**src/rtl/core_pkg.sv**
```systemverilog
`default_nettype none
//==============================================================================
// Module      : core_pkg
// Description : Shared RV32I opcodes, sequencer state codes, trap causes and
//               PC-select encodings.
// Revision    : 1.0
//==============================================================================
package core_pkg;

    localparam logic [6:0] OPC_OP     = 7'b0110011;
    localparam logic [6:0] OPC_OP_IMM = 7'b0010011;
    localparam logic [6:0] OPC_LUI    = 7'b0110111;
    localparam logic [6:0] OPC_JAL    = 7'b1101111;
    localparam logic [6:0] OPC_JALR   = 7'b1100111;
    localparam logic [6:0] OPC_BRANCH = 7'b1100011;
    localparam logic [6:0] OPC_LOAD   = 7'b0000011;
    localparam logic [6:0] OPC_STORE  = 7'b0100011;

    typedef logic [2:0] seq_state_t;

    localparam seq_state_t ST_HALT    = 3'd0;
    localparam seq_state_t ST_FETCH   = 3'd1;
    localparam seq_state_t ST_DECODE  = 3'd2;
    localparam seq_state_t ST_EXECUTE = 3'd3;
    localparam seq_state_t ST_MEM     = 3'd4;
    localparam seq_state_t ST_WB      = 3'd5;
    localparam seq_state_t ST_TRAP    = 3'd6;

    typedef enum logic [1:0] {
        CAUSE_NONE    = 2'b00,
        CAUSE_ILLEGAL = 2'b01,
        CAUSE_IMEM_TO = 2'b10,
        CAUSE_DMEM_TO = 2'b11
    } trap_cause_e;

    typedef enum logic [1:0] {
        PC_SEL_PLUS4 = 2'b00,
        PC_SEL_IMM   = 2'b01,
        PC_SEL_ALU   = 2'b10
    } pc_sel_e;

    function automatic logic is_supported_opcode(input logic [6:0] opc);
        case (opc)
            OPC_OP, OPC_OP_IMM, OPC_LUI, OPC_JAL,
            OPC_JALR, OPC_BRANCH, OPC_LOAD, OPC_STORE: return 1'b1;
            default:                                    return 1'b0;
        endcase
    endfunction

endpackage
`default_nettype wire

```
**src/rtl/wait_timer.sv**
```systemverilog
`default_nettype none
//==============================================================================
// Module      : wait_timer
// Description : Counts memory wait cycles; flags the cycle in which the wait
//               count reaches TIMEOUT_CYCLES. TIMEOUT_CYCLES = 0 disables it.
// Revision    : 1.0
//==============================================================================
module wait_timer #(
    parameter int TIMEOUT_CYCLES = 255
) (
    input  logic clk_i,
    input  logic rst_i,
    input  logic clear_i,
    input  logic en_i,
    output logic expired_o
);

    generate
        if (TIMEOUT_CYCLES == 0) begin : g_disabled
            logic unused_inputs;
            assign unused_inputs = &{1'b0, clk_i, rst_i, clear_i, en_i};
            assign expired_o     = 1'b0;
        end else begin : g_enabled
            localparam int CNT_W = $clog2(TIMEOUT_CYCLES + 1);
            localparam logic [CNT_W-1:0] LAST_WAIT = CNT_W'(TIMEOUT_CYCLES - 1);

            logic [CNT_W-1:0] cnt_q;
            logic [CNT_W-1:0] cnt_d;

            always_comb begin
                cnt_d = cnt_q;
                if (clear_i) begin
                    cnt_d = '0;
                end else if (en_i && (cnt_q != LAST_WAIT)) begin
                    cnt_d = cnt_q + CNT_W'(1);
                end
            end

            always_ff @(posedge clk_i or posedge rst_i) begin
                if (rst_i) begin
                    cnt_q <= '0;
                end else begin
                    cnt_q <= cnt_d;
                end
            end

            // Expires in the wait cycle that makes the count equal TIMEOUT_CYCLES.
            assign expired_o = en_i && (cnt_q == LAST_WAIT);
        end
    endgenerate

endmodule
`default_nettype wire

```
**src/rtl/core_sequencer.sv**
```systemverilog
`default_nettype none
//==============================================================================
// Module      : core_sequencer
// Description : Multicycle RV32I sequencer: FETCH/DECODE/EXECUTE/MEM/WB with
//               run/halt/step control, retire counter and trap handling.
// Revision    : 1.0
//==============================================================================
module core_sequencer
    import core_pkg::*;
#(
    parameter bit RESET_RUN      = 1'b1,
    parameter int TIMEOUT_CYCLES = 255
) (
    input  logic        clk_i,
    input  logic        rst_i,
    input  logic [6:0]  opcode_i,
    input  logic        branch_i,
    input  logic        jump_i,
    input  logic        mem_read_i,
    input  logic        mem_write_i,
    input  logic        reg_write_i,
    input  logic        branch_taken_i,
    input  logic        imem_ready_i,
    input  logic        dmem_ready_i,
    input  logic        run_i,
    input  logic        halt_i,
    input  logic        step_i,
    input  logic        trap_clr_i,
    output logic        imem_req_o,
    output logic        dmem_req_o,
    output logic        dmem_we_o,
    output logic        ir_we_o,
    output logic        rf_we_o,
    output logic        pc_we_o,
    output logic [1:0]  pc_sel_o,
    output logic        retire_o,
    output logic [31:0] retire_cnt_o,
    output logic        halted_o,
    output logic        trap_o,
    output logic [1:0]  trap_cause_o
);

    localparam seq_state_t RESET_STATE = RESET_RUN ? ST_FETCH : ST_HALT;

    seq_state_t  state_q, state_d;
    logic        halt_pending_q, halt_pending_d;
    logic        step_q, step_d;
    trap_cause_e cause_q, cause_d;
    logic [31:0] retire_cnt_q, retire_cnt_d;

    logic    imem_req;
    logic    dmem_req;
    logic    dmem_we;
    logic    ir_we;
    logic    rf_we;
    logic    commit;
    pc_sel_e pc_sel;

    logic wait_en;
    logic wait_clear;
    logic wait_expired;

    assign wait_en    = ((state_q == ST_FETCH) && !imem_ready_i) ||
                        ((state_q == ST_MEM)   && !dmem_ready_i);
    assign wait_clear = (state_d != state_q);

    wait_timer #(
        .TIMEOUT_CYCLES (TIMEOUT_CYCLES)
    ) u_wait_timer (
        .clk_i     (clk_i),
        .rst_i     (rst_i),
        .clear_i   (wait_clear),
        .en_i      (wait_en),
        .expired_o (wait_expired)
    );

    always_comb begin
        state_d        = state_q;
        halt_pending_d = halt_pending_q;
        step_d         = step_q;
        cause_d        = cause_q;
        imem_req       = 1'b0;
        dmem_req       = 1'b0;
        dmem_we        = 1'b0;
        ir_we          = 1'b0;
        rf_we          = 1'b0;
        commit         = 1'b0;
        pc_sel         = PC_SEL_PLUS4;

        // A halt request mid-instruction is remembered, never acted on early.
        if (halt_i && (state_q != ST_HALT) && (state_q != ST_TRAP)) begin
            halt_pending_d = 1'b1;
        end

        case (state_q)
            ST_HALT: begin
                if (halt_i || halt_pending_q) begin
                    state_d = ST_HALT;
                end else if (step_i) begin
                    state_d = ST_FETCH;
                    step_d  = 1'b1;
                end else if (run_i) begin
                    state_d = ST_FETCH;
                end
            end
            ST_FETCH: begin
                imem_req = 1'b1;
                if (imem_ready_i) begin
                    ir_we   = 1'b1;
                    state_d = ST_DECODE;
                end else if (wait_expired) begin
                    state_d = ST_TRAP;
                    cause_d = CAUSE_IMEM_TO;
                end
            end
            ST_DECODE: begin
                if (!is_supported_opcode(opcode_i)) begin
                    state_d = ST_TRAP;
                    cause_d = CAUSE_ILLEGAL;
                end else begin
                    state_d = ST_EXECUTE;
                end
            end
            ST_EXECUTE: begin
                if (mem_read_i || mem_write_i) begin
                    state_d = ST_MEM;
                end else if (reg_write_i) begin
                    state_d = ST_WB;
                end else begin
                    commit = 1'b1;
                end
            end
            ST_MEM: begin
                dmem_req = 1'b1;
                dmem_we  = mem_write_i;
                if (dmem_ready_i) begin
                    if (mem_read_i) begin
                        state_d = ST_WB;
                    end else begin
                        commit = 1'b1;
                    end
                end else if (wait_expired) begin
                    state_d = ST_TRAP;
                    cause_d = CAUSE_DMEM_TO;
                end
            end
            ST_WB: begin
                rf_we  = 1'b1;
                commit = 1'b1;
            end
            ST_TRAP: begin
                if (trap_clr_i) begin
                    state_d = ST_HALT;
                    cause_d = CAUSE_NONE;
                end
            end
            default: begin
                state_d = ST_HALT;
            end
        endcase

        if (commit) begin
            if (jump_i && !opcode_i[3]) begin
                pc_sel = PC_SEL_ALU;
            end else if ((jump_i && opcode_i[3]) || (branch_i && branch_taken_i)) begin
                pc_sel = PC_SEL_IMM;
            end
            state_d = (halt_pending_q || step_q || halt_i) ? ST_HALT : ST_FETCH;
        end

        if ((state_d == ST_HALT) && (state_q != ST_HALT)) begin
            halt_pending_d = 1'b0;
            step_d         = 1'b0;
        end

        retire_cnt_d = retire_cnt_q + {31'd0, commit};
    end

    always_ff @(posedge clk_i or posedge rst_i) begin
        if (rst_i) begin
            state_q        <= RESET_STATE;
            halt_pending_q <= 1'b0;
            step_q         <= 1'b0;
            cause_q        <= CAUSE_NONE;
            retire_cnt_q   <= 32'd0;
        end else begin
            state_q        <= state_d;
            halt_pending_q <= halt_pending_d;
            step_q         <= step_d;
            cause_q        <= cause_d;
            retire_cnt_q   <= retire_cnt_d;
        end
    end

    // Reset forces every request and enable low without waiting for a clock edge.
    assign imem_req_o   = imem_req & ~rst_i;
    assign dmem_req_o   = dmem_req & ~rst_i;
    assign dmem_we_o    = dmem_we & ~rst_i;
    assign ir_we_o      = ir_we & ~rst_i;
    assign rf_we_o      = rf_we & ~rst_i;
    assign pc_we_o      = commit & ~rst_i;
    assign retire_o     = commit & ~rst_i;
    assign pc_sel_o     = rst_i ? 2'b00 : pc_sel;
    assign retire_cnt_o = retire_cnt_q;
    assign halted_o     = (state_q == ST_HALT);
    assign trap_o       = (state_q == ST_TRAP);
    assign trap_cause_o = cause_q;

endmodule
`default_nettype wire

```
**config.mk**
```make
export PLATFORM = ihp-sg13g2
export DESIGN_NAME = core_sequencer
export DESIGN_NICKNAME = d
export VERILOG_FILES = /design/src/rtl/core_pkg.sv /design/src/rtl/wait_timer.sv /design/src/rtl/core_sequencer.sv
export SDC_FILE = /design/constraint.sdc
export NUM_CORES = 1
export LEC_CHECK = 0
export ABC_AREA = 1
export BUFFER_PORTS_ARGS = -buffer_cell sg13g2_buf_1
export CORE_UTILIZATION = 48
export CTS_CLUSTER_DIAMETER = 40
export DETAILED_ROUTE_END_ITERATION = 6
export PLACE_DENSITY = 0.74
export SYNTH_ARGS = -nofsm -noshare
export SYNTH_HDL_FRONTEND = slang
export SYNTH_SLANG_ARGS = --single-unit
```
**constraint.sdc**
```tcl
create_clock -name clk_i -period 7.4 [get_ports clk_i]
set_input_delay 0.74 -clock clk_i [delete_from_list [all_inputs] [get_ports clk_i]]
set_output_delay 0.74 -clock clk_i [all_outputs]
set_load 0.1 [all_outputs]
```
==> key figures, run 1 <==
Floorplan
  – Die Area: 16800 sq um
  – CORE AREA: approximately 8500 sq um
  – Die X: 129 um
  – Die extent in y: 129 um
  – Std-Cell Rows: 24
  – # Taps: 0
  – IO Pins: 66
  – Initial Util: 0.502

CTS
  – Clock buffer depth: 2
  – Hold buffer count at CTS: 0
  – CTS buffer count: 9
  – Clock-pin slew on the worst setup and hold paths: roughly 0.04 ns
  – CTS root buf: buf_4
  – Number of clock sinks: 47
  – Post-CTS Resized: 0
  – Post-CTS Repair Setup Buffers: 0
  – H-tree levels: 3
  – CTS tree: built
  – Worst skew pair latency: 0.23 ns

Setup path
  – Crit path max-delay family: simple AND/OR/NAND/NOR gates
  – Critical-path top delay cell: nand4_1
  – RR Endpoint: retire_cnt_o[27]$_DFF_PP0_
  – CP required: 7.51 ns
  – Startpoint types: input port
  – CP cell instances: buf_1 > nor2_1 > nand2_1 > nor2_1 > nor2b_1 > nand2_2 > nand4_1 > nor3_2 > nand4_1 > nor3_2 > nand4_1 > nor3_2 > nand4_1 > nor2_2 > nand3_1 > xnor2_1
  – Worst path bufs/invs: 1
  – Critical path type: input port to register
  – R2R Setup Slk: 4.33 ns
  – Crit path DAT: about 3.4 ns
  – Highest cell delay on the worst timing path: 0.32 ns
  – CP Capture Type: register
  – Reg-to-reg startpoint: state_q[1]$_DFF_PP0_
  – Worst setup path start: mem_read_i
  – R2r worst-path depth: 15
  – Critical Path Stages: 16
  – Worst setup path endpoint: retire_cnt_o[27]$_DFF_PP0_
  – CP dominant cell by count: nand4_1
  – CP max FO: 7

Timing
  – Fin. max-slew vios: 0
  – Max-fanout violation count: 0
  – Fin crit period: ~3.3 ns
  – Period Utilization, post-route: 0.446
  – Final Hold Fails: 0
  – Worst slew margin: 0.825
  – Unrepaired setup endpoints after global routing: false
  – Final setup vio count: 0
  – Clock skew: 0.00481 ns
  – FMAX: 303 MHz
  – Final WS setup: 4.10 ns
  – Setup TNS: 0 ns
  – Slew @ Worst Pin: 0.439 ns

Finish
  – Design area: 4880 sq um
  – Area of the multi-input gates: 1690 sq um
  – Register area: ~2300 sq um
  – Fin util: 0.571
  – Fill cells: ~480
  – P&R area growth vs syn: 13.8%
  – Net count, final: 368
  – Share of layout cells above drive strength 1: 0.0520
  – N_diodes: 0

Synthesis
  – Post-synth cell types: 27
  – Syn. warnings: 1
  – Gate Count Post-Synth: 268
  – Post-Syn Nets: between 200 and 300
  – Area leader, netlist: dfrbpq_1
  – #FFs+latches synth: 47
  – Sequential-to-total area share from yosys stat: 0.537
  – Syn Area/Cell: 16.0 sq um
  – Top cells by area, synth: dfrbpq_1 (54%), nor2_1 (5.4%), inv_1 (5.1%), xnor2_1 (5.1%), a21oi_1 (4.2%)
  – Share of the synthesized area in the top cell type: 0.537
  – Cell area after synthesis: between 4000 and 5000 sq um

Route
  – Initial DRC count: 94
  – # DRC: 0
  – Final ANT Viol Nets: 0
  – Vias: 1873
  – Final wirelength: 7.31 mm
  – Vias per Instance: 5.41
  – First-pass detailed-route iteration total: 4
  – WL/cell: 21.1 um

Power and ir drop
  – PD cells: approximately 150 nW/um^2
  – Clock power share: 0.136
  – Switching share of power: 0.335
  – Net Switching: 0.239 mW
  – Peak supply drop: 1.08 mV
  – Seq pwr share: 0.559
  – Leakage: 248 nW
  – Combinational power share: 0.306
  – Internal power: 0.473 mW

Placed design
  – Port bufs: 65
  – DP Area: 4740 sq um
  – DP Wirelength: 5.98 mm
  – Worst slack at placement: 3.91 ns
  – Gp weighted congestion: 0.484

Outcome
  – Status: complete, no violations

Global route
  – Initial antenna violation count: 0
  – Largest net degree at the start of global routing: 9
  – Vias in the first global route: 1944
  – Grt total ovfl: 0
  – First-pass GRT wire length: 11.8 mm
  – Total global-route track usage: 0.0638

Min path
  – HP Class: register to register

Run
  – Max-cap viol count: 0
## layout make-up
type,count,share of cell area
timing repair buffer,71,0.106
multi-input combinational,177,0.347
clock buffer,9,0.0268
clock inverter,1,0.00112
inverter,41,0.0469
sequential,47,0.472
## layer usage
layer,up-vias,track usage,routed length [um],part of all wire
Metal3,31,0.0859,2580,0.35
Metal1,1057,-,-,-
Metal2,783,0.181,4570,0.62
Metal4,2,0,140,0.019
Metal5,-,0,24,0.0033
## power by group through the flow
stage	registers [mW]	clock network [mW]	logic, mW
floorplan	0.462	0	0.127
global placement	0.401	0	0.218
detailed placement	0.402	0	0.219
CTS	0.398	0.0994	0.220
global route	0.400	0.109	0.237
finish	0.398	0.0965	0.217
## per-stage QoR
stage	hold slack, ns	power, mW	std cells
floorplan	0.267	0.589	268
global placement	0.274	0.619	336
detailed placement	0.278	0.621	336
CTS	0.292	0.717	346
global route	0.321	0.746	346
finish	0.286	0.711	346
## how the worst min path moves through the flow
stage,from,end,slack (ns),cells past startpoint
6_report,trap_cause_o[1]$_DFFE_PP0P_,trap_cause_o[1]$_DFFE_PP0P_,0.29,2
5_1_grt,trap_cause_o[1]$_DFFE_PP0P_,trap_cause_o[1]$_DFFE_PP0P_,0.32,2
4_1_cts,trap_cause_o[1]$_DFFE_PP0P_,trap_cause_o[1]$_DFFE_PP0P_,0.29,2
3_5_place_dp,trap_cause_o[1]$_DFFE_PP0P_,trap_cause_o[1]$_DFFE_PP0P_,0.28,2
3_3_place_gp,trap_cause_o[1]$_DFFE_PP0P_,trap_cause_o[1]$_DFFE_PP0P_,0.27,2
2_1_floorplan,step_q$_DFFE_PP0P_,step_q$_DFFE_PP0P_,0.27,2
## state kept, by name, summed over array words and instances, names as in the netlist
name                          count
retire_cnt_o                     32
u_wait_timer.g_enabled.cnt_q      8
state_q                           3
trap_cause_o                      2
halt_pending_q                    1
step_q                            1
## cell families (layout without fill, tap and decap cells)
| kind of cell | after synthesis | count (layout) | share of synthesized area |
|---|---|---|---|
| buf+inv | 44 | 122 | 0.0673 |
| compound gates | 30 | 30 | 0.0639 |
| xor+xnor | 21 | 21 | 0.0712 |
| simple gates | 126 | 126 | 0.260 |
| flops | 47 | 47 | 0.537 |
## cells in the final DEF, fill, tap and decap left out
cell type / instances
xnor2_1: 15
nor3_1: 17
dfrbpq_1: 47
nor4_1: 1
or3_1: 1
nand2b_1: 2
nand3b_1: 1
and2_1: 4
inv_4: 1
nor2_2: 1
nor2b_1: 12
and3_1: 3
nor2_1: 32
a21oi_1: 20
nand4_1: 7
o21ai_1: 9
nand3_1: 13
nand2b_2: 1
inv_1: 41
nor2b_2: 1
xor2_1: 6
buf_1: 71
nor3_2: 4
buf_4: 9
nand2_2: 1
a22oi_1: 1
nand2_1: 25
## Yosys cell counts
| library cell | count |
|---|---|
| xnor2_1 | 15 |
| buf_16 | 1 |
| nand2b_1 | 2 |
| nand4_1 | 7 |
| nand2b_2 | 1 |
| nor4_1 | 1 |
| nand3b_1 | 1 |
| nand2_1 | 25 |
| nand3_1 | 13 |
| a21oi_1 | 20 |
| nor3_1 | 17 |
| buf_1 | 2 |
| nor2_1 | 32 |
| inv_1 | 40 |
| or3_1 | 1 |
| nor2b_1 | 12 |
| dfrbpq_1 | 47 |
| and2_1 | 4 |
| nor2_2 | 1 |
| o21ai_1 | 9 |
| xor2_1 | 6 |
| and3_1 | 3 |
| nor3_2 | 4 |
| nor2b_2 | 1 |
| nand2_2 | 1 |
| a22oi_1 | 1 |
| inv_4 | 1 |
## worst reg2reg max path, stage by stage, from the launching register on
cell,delay (ns)
dfrbpq_1,0.27
inv_4,0.04
nand3_1,0.16
nor2b_2,0.12
nand2b_2,0.07
nand2_2,0.07
nand4_1,0.26
nor3_2,0.21
nand4_1,0.28
nor3_2,0.19
nand4_1,0.26
nor3_2,0.27
nand4_1,0.32
nor2_2,0.17
nand3_1,0.13
xnor2_1,0.13
Note: power is estimated with default switching activity, not from simulation.
==> run 2, diff against run 1 <==
Settings changed: ABC_AREA 1 to 0, PLACE_DENSITY 0.74 to 0.76.
Clock period 7.4 ns to 2.65 ns, I/O delays scaled along.
==> key figures, run 2 <==
Outcome
  – Status: complete, no violations

Route
  – Vias per Instance: 6.01 (+11%)
  – Initial DRC count: 173 (+84%)
  – # DRC: 0 (unchanged)
  – WL/cell: 24.0 um (+13%)
  – First-pass detailed-route iteration total: 4 (unchanged)
  – Final wirelength: 8.70 mm (+19%)
  – Vias: 2181 (+16%)
  – Final ANT Viol Nets: 0 (unchanged)

Setup path
  – Worst setup path endpoint: pc_sel_o[1]
  – CP dominant cell by count: buf_1
  – CP Capture Type: output port
  – Crit path DAT: 1.58 ns (-1.83 ns)
  – CP max FO: 8 (+1)
  – R2R Setup Slk: 0.99 ns (-3.34 ns)
  – CP required: 2.38 ns (-5.13 ns)
  – Startpoint types: register
  – CP cell instances: buf_1 > nor2_2 > nand3_1 > and2_1 > nor4_1 > buf_1
  – Worst setup path start: state_q[0]$_DFF_PP1_
  – R2r worst-path depth: 8 (-7)
  – Reg-to-reg startpoint: state_q[1]$_DFF_PP0_
  – Highest cell delay on the worst timing path: 0.38 ns (+0.06 ns)
  – Critical-path top delay cell: buf_1
  – Critical path type: register to output port
  – RR Endpoint: u_wait_timer.g_enabled.cnt_q[5]$_DFFE_PP0P_

Power and ir drop
  – Internal power: 1.38 mW (+190%)
  – Leakage: 295 nW (+19%)
  – Combinational power share: 0.341 (+0.035)
  – Peak supply drop: 2.92 mV (+170%)
  – Clock power share: 0.130 (-0.006)
  – PD cells: 400 nW/um^2 (+170%)
  – Switching share of power: 0.357 (+0.0212)
  – Seq pwr share: 0.529 (-0.030)
  – Net Switching: 0.765 mW (+220%)

Timing
  – Final setup vio count: 0 (unchanged)
  – FMAX: 541 MHz
  – Slew @ Worst Pin: 0.439 ns (+0.000159 ns)
  – Max-fanout violation count: 0 (unchanged)
  – Fin crit period: 1.85 ns
  – Unrepaired setup endpoints after global routing: false
  – Period Utilization, post-route: 0.698
  – Hold Slack: 0.236 ns (-0.0503 ns)
  – Worst slew margin: 0.825 (about the same)
  – Setup TNS: 0 ns (unchanged)
  – Fin. max-slew vios: 0 (unchanged)
  – Clock skew: 0.00782 ns (+0.00301 ns)
  – Final Hold Fails: 0 (unchanged)

Finish
  – Max reg flops: 32 (unchanged)
  – N_diodes: 0 (unchanged)
  – Leading cell type in the layout, fill and taps excluded: buf_1
  – Design area: 5360 sq um (+10%)
  – Most frequent cells in the layout: buf_1 (81), dfrbpq_1 (47), xnor2_1 (29)
  – P&R area growth vs syn: 12.3%
  – Share of layout cells above drive strength 1: 0.0441 (-0.00795)
  – Net count, final: 385 (+4.6%)
  – Fin util: 0.549 (-0.0222)

CTS
  – H-tree levels: 3 (unchanged)
  – CTS tree: built
  – CTS buffer count: 9 (unchanged)
  – Worst skew pair latency: 0.23 ns (about the same)
  – Clock-pin slew on the worst setup and hold paths: 0.04 ns (about the same)
  – Hold buffer count at CTS: 0 (unchanged)
  – CTS root buf: buf_4
  – Post-CTS Resized: 0 (unchanged)
  – Post-CTS Repair Setup Buffers: 0 (unchanged)
  – Number of clock sinks: 47 (unchanged)
  – Clock buffer depth: 2 (unchanged)

Synthesis
  – #FFs+latches synth: 47 (unchanged)
  – Count leader, synth: dfrbpq_1
  – Post-synth cell types: 33 (+22%)
  – Commonest cells post-synth: dfrbpq_1 (47), xnor2_1 (29), nand3_1 (22)
  – Syn Area/Cell: 16.8 sq um (+4.8%)
  – Main synth FF type: dfrbpq_1
  – Area leader, netlist: dfrbpq_1
  – Cell area after synthesis: 4780 sq um (+11%)
  – Top cells by area, synth: dfrbpq_1 (48%), xnor2_1 (8.8%), nand3_1 (4.2%), nand4_1 (3.6%), xor2_1 (3.0%)
  – Post-Syn Nets: 306 (+5.9%)
  – Sequential-to-total area share from yosys stat: 0.482 (-0.0553)
  – Gate Count Post-Synth: 285 (+6.3%)
  – Share of the synthesized area in the top cell type: 0.482 (-0.0553)
  – Syn. warnings: 1 (unchanged)

Min path
  – HP Class: input port to register

Global route
  – First-pass GRT wire length: 14.1 mm (+20%)
  – Grt total ovfl: 0 (unchanged)
  – Total global-route track usage: 0.0687 (+0.00490)
  – Vias in the first global route: 2265 (+17%)
  – Largest net degree at the start of global routing: 9 (unchanged)
  – Initial antenna violation count: 0 (unchanged)

Placed design
  – DP Area: 5230 sq um (+10%)
  – DP Wirelength: 6.94 mm (+16%)
  – Port bufs: 65 (unchanged)
  – Gp weighted congestion: 0.480 (-0.74%)

Floorplan
  – Std-Cell Rows: 26 (+8.3%)
  – Die X: 135 um (+4.1%)
  – Die extent in y: 135 um (+4.1%)
  – # Taps: 0 (unchanged)
  – IO Pins: 66 (unchanged)
  – CORE AREA: 9770 sq um (+14%)
  – Die Area: 18200 sq um (+8.3%)
  – Initial Util: 0.489 (-0.0129)

Run
  – Max-cap viol count: 0 (unchanged)
run 2: cell count changes after synthesis, sizes merged, moves of 5 or more:
cell,before,now
nor2b,13,7
buf,3,13
a21oi,20,14
xnor2,15,29
nor2,33,13
and4,0,5
and3,3,8
nor3,21,16
a21o,0,7
nand4,7,16
nand3,13,22
nand2,26,19
inv,41,14
and2,4,12
run 2: cell type report:
class	instances	area, sq um
timing repair buffer	81	588
multi-input combinational	211	2260
fill	556	4400
sequential	47	2300
inverter	14	76.2
clock inverter	1	5.44
clock buffer	9	131
run 2: how the worst min path moves through the flow:
stage | from | end | slack, ns | depth (start not counted)
final | step_i | step_q$_DFFE_PP0P_ | 0.24 | 3
after global routing | halt_i | halt_pending_q$_DFFE_PP0P_ | 0.23 | 3
after CTS | halt_i | halt_pending_q$_DFFE_PP0P_ | 0.23 | 3
after detailed placement | retire_cnt_o[31]$_DFF_PP0_ | retire_cnt_o[31]$_DFF_PP0_ | 0.28 | 1
after global placement | retire_cnt_o[31]$_DFF_PP0_ | retire_cnt_o[31]$_DFF_PP0_ | 0.27 | 1
after floorplan | step_q$_DFFE_PP0P_ | step_q$_DFFE_PP0P_ | 0.27 | 2
run 2: power by group through the flow:
| stage | sequential (mW) | clock, mW | combinational (mW) |
|---|---|---|---|
| 5_1_grt | 1.14 | 0.314 | 0.798 |
| 3_3_place_gp | 1.15 | 0 | 0.726 |
| 4_1_cts | 1.14 | 0.284 | 0.733 |
| 6_report | 1.14 | 0.278 | 0.732 |
| 3_5_place_dp | 1.15 | 0 | 0.730 |
| 2_1_floorplan | 1.28 | 0 | 0.473 |
run 2: critical path: cells and delay by family, from the launching register on:
| family | cells | cell delay (ns) |
|---|---|---|
| buffers and inverters | 2 | 0.53 |
| DFF | 1 | 0.20 |
| and+or+nand+nor | 4 | 0.64 |
run 2: kinds of logic (layout without fill, tap and decap cells):
family,count (synthesis),after routing,share of synthesized area
xor+xnor,39,39,0.119
compound gates,35,35,0.0760
buf+inv,27,105,0.0448
flops,47,47,0.482
simple gates,137,137,0.279
run 2: per-stage QoR:
step | power, mW | instances | setup WS [ns]
finish | 2.15 | 363 | 0.801
CTS | 2.15 | 363 | 0.796
detailed placement | 1.88 | 353 | 1.00
global route | 2.25 | 363 | 0.647
floorplan | 1.75 | 285 | 0.0551
global placement | 1.87 | 353 | 1.03
run 2: routing by layer:
| layer | global-route usage | vias up | routed length, um |
|---|---|---|---|
| Metal1 | - | 1186 | - |
| Metal2 | 0.188 | 967 | 5120 |
| Metal3 | 0.0977 | 28 | 3450 |
| Metal4 | 0 | 0 | 134 |
| Metal5 | 0 | - | 0 |
==> run 3, diff against run 2 <==
Settings changed: PLACE_DENSITY 0.76 to 0.73.
Clock period 2.65 ns to 1.88 ns, I/O delays scaled along.
==> key figures, run 3 (same netlist as run 2, synthesis figures left out) <==
Finish
  – Net count, final: 387 (+0.52%)
  – Share of layout cells above drive strength 1: 0.0712 (+0.0272)
  – N_diodes: 0 (unchanged)
  – Fill cells: 557 (+0.18%)
  – Register area: 2300 sq um (unchanged)
  – Most frequent cells in the layout: buf_1 (76), dfrbpq_1 (47), xnor2_1 (29)
  – Max reg flops: 32 (unchanged)
  – Non-filler instance count after layout: 365 (+0.55%)
  – Area of the multi-input gates: 2280 sq um (+1.1%)
  – Leading cell type in the layout, fill and taps excluded: buf_1
  – P&R area growth vs syn: 13.8%

Route
  – Final ANT Viol Nets: 0 (unchanged)
  – Initial DRC count: 254 (+47%)
  – # DRC: 0 (unchanged)
  – First-pass detailed-route iteration total: 4 (unchanged)
  – WL/cell: 23.8 um (-0.71%)
  – Vias per Instance: 6.17 (+2.7%)
  – Vias: 2252 (+3.3%)
  – Final wirelength: 8.69 mm (-0.16%)

Setup path
  – CP Capture Type: output port
  – Critical path type: register to output port
  – R2R Setup Slk: 0.33 ns (-0.66 ns)
  – Startpoint types: register
  – CP max FO: 7 (-1)
  – CP required: 1.69 ns (-0.69 ns)
  – Reg-to-reg startpoint: state_q[1]$_DFF_PP0_
  – Crit path DAT: 1.45 ns (-0.13 ns)
  – RR Endpoint: u_wait_timer.g_enabled.cnt_q[3]$_DFFE_PP0P_
  – R2r worst-path depth: 7 (-1)

Placed design
  – Port bufs: 65 (unchanged)
  – DP Wirelength: 7.00 mm (+0.92%)
  – Placed cells: 355 (+0.57%)
  – Gp weighted congestion: 0.494 (+3.0%)

Power and ir drop
  – Leakage: 294 nW (-0.46%)
  – Peak supply drop: 7.22 mV (+150%)
  – Seq pwr share: 0.527 (-0.002)
  – PD cells: 559 nW/um^2 (+40%)
  – Clock power share: 0.127 (-0.003)
  – Combinational power share: 0.345 (+0.004)
  – Net Switching: 1.07 mW (+40%)
  – Internal power: 1.96 mW (+42%)
  – Switching share of power: 0.354 (-0.00278)

Timing
  – Period Utilization, post-route: 0.872
  – Worst slew margin: 0.826 (+0.00143)
  – Final setup vio count: 0 (unchanged)
  – Fin crit period: 1.64 ns
  – Clock skew: 0.00329 ns (-0.00454 ns)
  – Fin. max-slew vios: 0 (unchanged)
  – Setup TNS: 0 ns (unchanged)
  – Final Hold Fails: 0 (unchanged)
  – Slew @ Worst Pin: 0.435 ns (-0.00357 ns)
  – Hold Slack: 0.155 ns (-0.0806 ns)
  – Max-fanout violation count: 0 (unchanged)
  – FMAX: 610 MHz
  – Unrepaired setup endpoints after global routing: false

Run
  – Max-cap viol count: 0 (unchanged)

CTS
  – CTS root buf: buf_4
  – Post-CTS Resized: 0 (unchanged)
  – Clock buffer depth: 2 (unchanged)
  – H-tree levels: 3 (unchanged)
  – CTS tree: built
  – Hold buffer count at CTS: 0 (unchanged)
  – CTS buffer count: 9 (unchanged)
  – Clock-pin slew on the worst setup and hold paths: 0.04 ns (about the same)
  – Number of clock sinks: 47 (unchanged)
  – Worst skew pair latency: 0.23 ns (about the same)
  – Post-CTS Repair Setup Buffers: 0 (unchanged)

Floorplan
  – Std-Cell Rows: 26 (unchanged)
  – CORE AREA: 9770 sq um (unchanged)
  – # Taps: 0 (unchanged)
  – Die Area: 18200 sq um (unchanged)
  – Initial Util: 0.489 (unchanged)
  – Die X: 135 um (unchanged)
  – IO Pins: 66 (unchanged)
  – Die extent in y: 135 um (unchanged)

Min path
  – Hold Path Origin: step_i
  – Hold Path Stages: 3 (unchanged)
  – Hold path endpoint: step_q$_DFFE_PP0P_
  – HP Class: input port to register

Global route
  – Grt total ovfl: 0 (unchanged)
  – Initial antenna violation count: 0 (unchanged)
  – Largest net degree at the start of global routing: 9 (unchanged)
  – Vias in the first global route: 2227 (-1.7%)
  – Total global-route track usage: 0.0679 (-0.000793)
  – First-pass GRT wire length: 14.0 mm (-1.1%)

Outcome
  – Status: complete, no violations
[run 3: cell types whose count changed in the layout (fill, tap and decap cells not counted)]
cell    before  now
buf_1       81   76
buf_2        0    3
buf_4        9   13
nor2_1      11   10
nor2_2       2    3
nor4_1       5    3
nor4_2       0    2
[run 3: area by class of cell]
class                   count  share of cell area
flip-flops and latches     47               0.424
multi-input cells         211               0.420
repair buffers             83               0.117
clock buffers               9              0.0240
inverters                  14              0.0140
clock inverters             1             0.00100
[run 3: how the worst max path moves through the flow]
stage / start / end / slack [ns] / cells after the start
after floorplan: state_q[1]$_DFF_PP0_ / imem_req_o / -0.02 / 3
after global placement: mem_read_i / retire_cnt_o[31]$_DFF_PP0_ / 0.36 / 8
after detailed placement: mem_read_i / retire_cnt_o[27]$_DFF_PP0_ / 0.30 / 8
after CTS: state_q[0]$_DFF_PP1_ / pc_sel_o[0] / 0.24 / 6
after global routing: state_q[0]$_DFF_PP1_ / pc_sel_o[0] / 0.1 / 6
final: state_q[0]$_DFF_PP1_ / pc_sel_o[0] / 0.24 / 6
[run 3: power groups by stage]
stage / sequential, mW / combinational (mW) / clock [mW]
after global placement: 1.62 / 1.03 / 0
after detailed placement: 1.62 / 1.04 / 0
after CTS: 1.60 / 1.05 / 0.398
after floorplan: 1.80 / 0.673 / 0
final: 1.60 / 1.05 / 0.387
after global routing: 1.61 / 1.14 / 0.440
[run 3: per-stage QoR]
step	util	instance area [sq um]	total power, mW	worst slack [ns]
floorplan	-	4800	2.47	-0.0227
CTS	0.557	5440	3.05	0.236
global placement	0.543	5300	2.65	0.365
detailed placement	0.543	5300	2.66	0.297
finish	0.557	5440	3.04	0.241
global route	0.557	5440	3.19	0.0985
[run 3: per-layer routing]
metal / vias up / GRT usage / wire length [um]
Metal1: 1197 / - / -
Metal4: 0 / 0 / 217
Metal2: 1009 / 0.185 / 4890
Metal3: 46 / 0.0971 / 3580
Metal5: - / 0 / 0
[run 3: worst max-delay path, cell delays in order, from the launching register on]
cell and delay, ns:
dfrbpq_1 0.26, inv_1 0.14, o21ai_1 0.20, buf_1 0.16, and2_1 0.22, nor3_1 0.08
buf_4 0.15
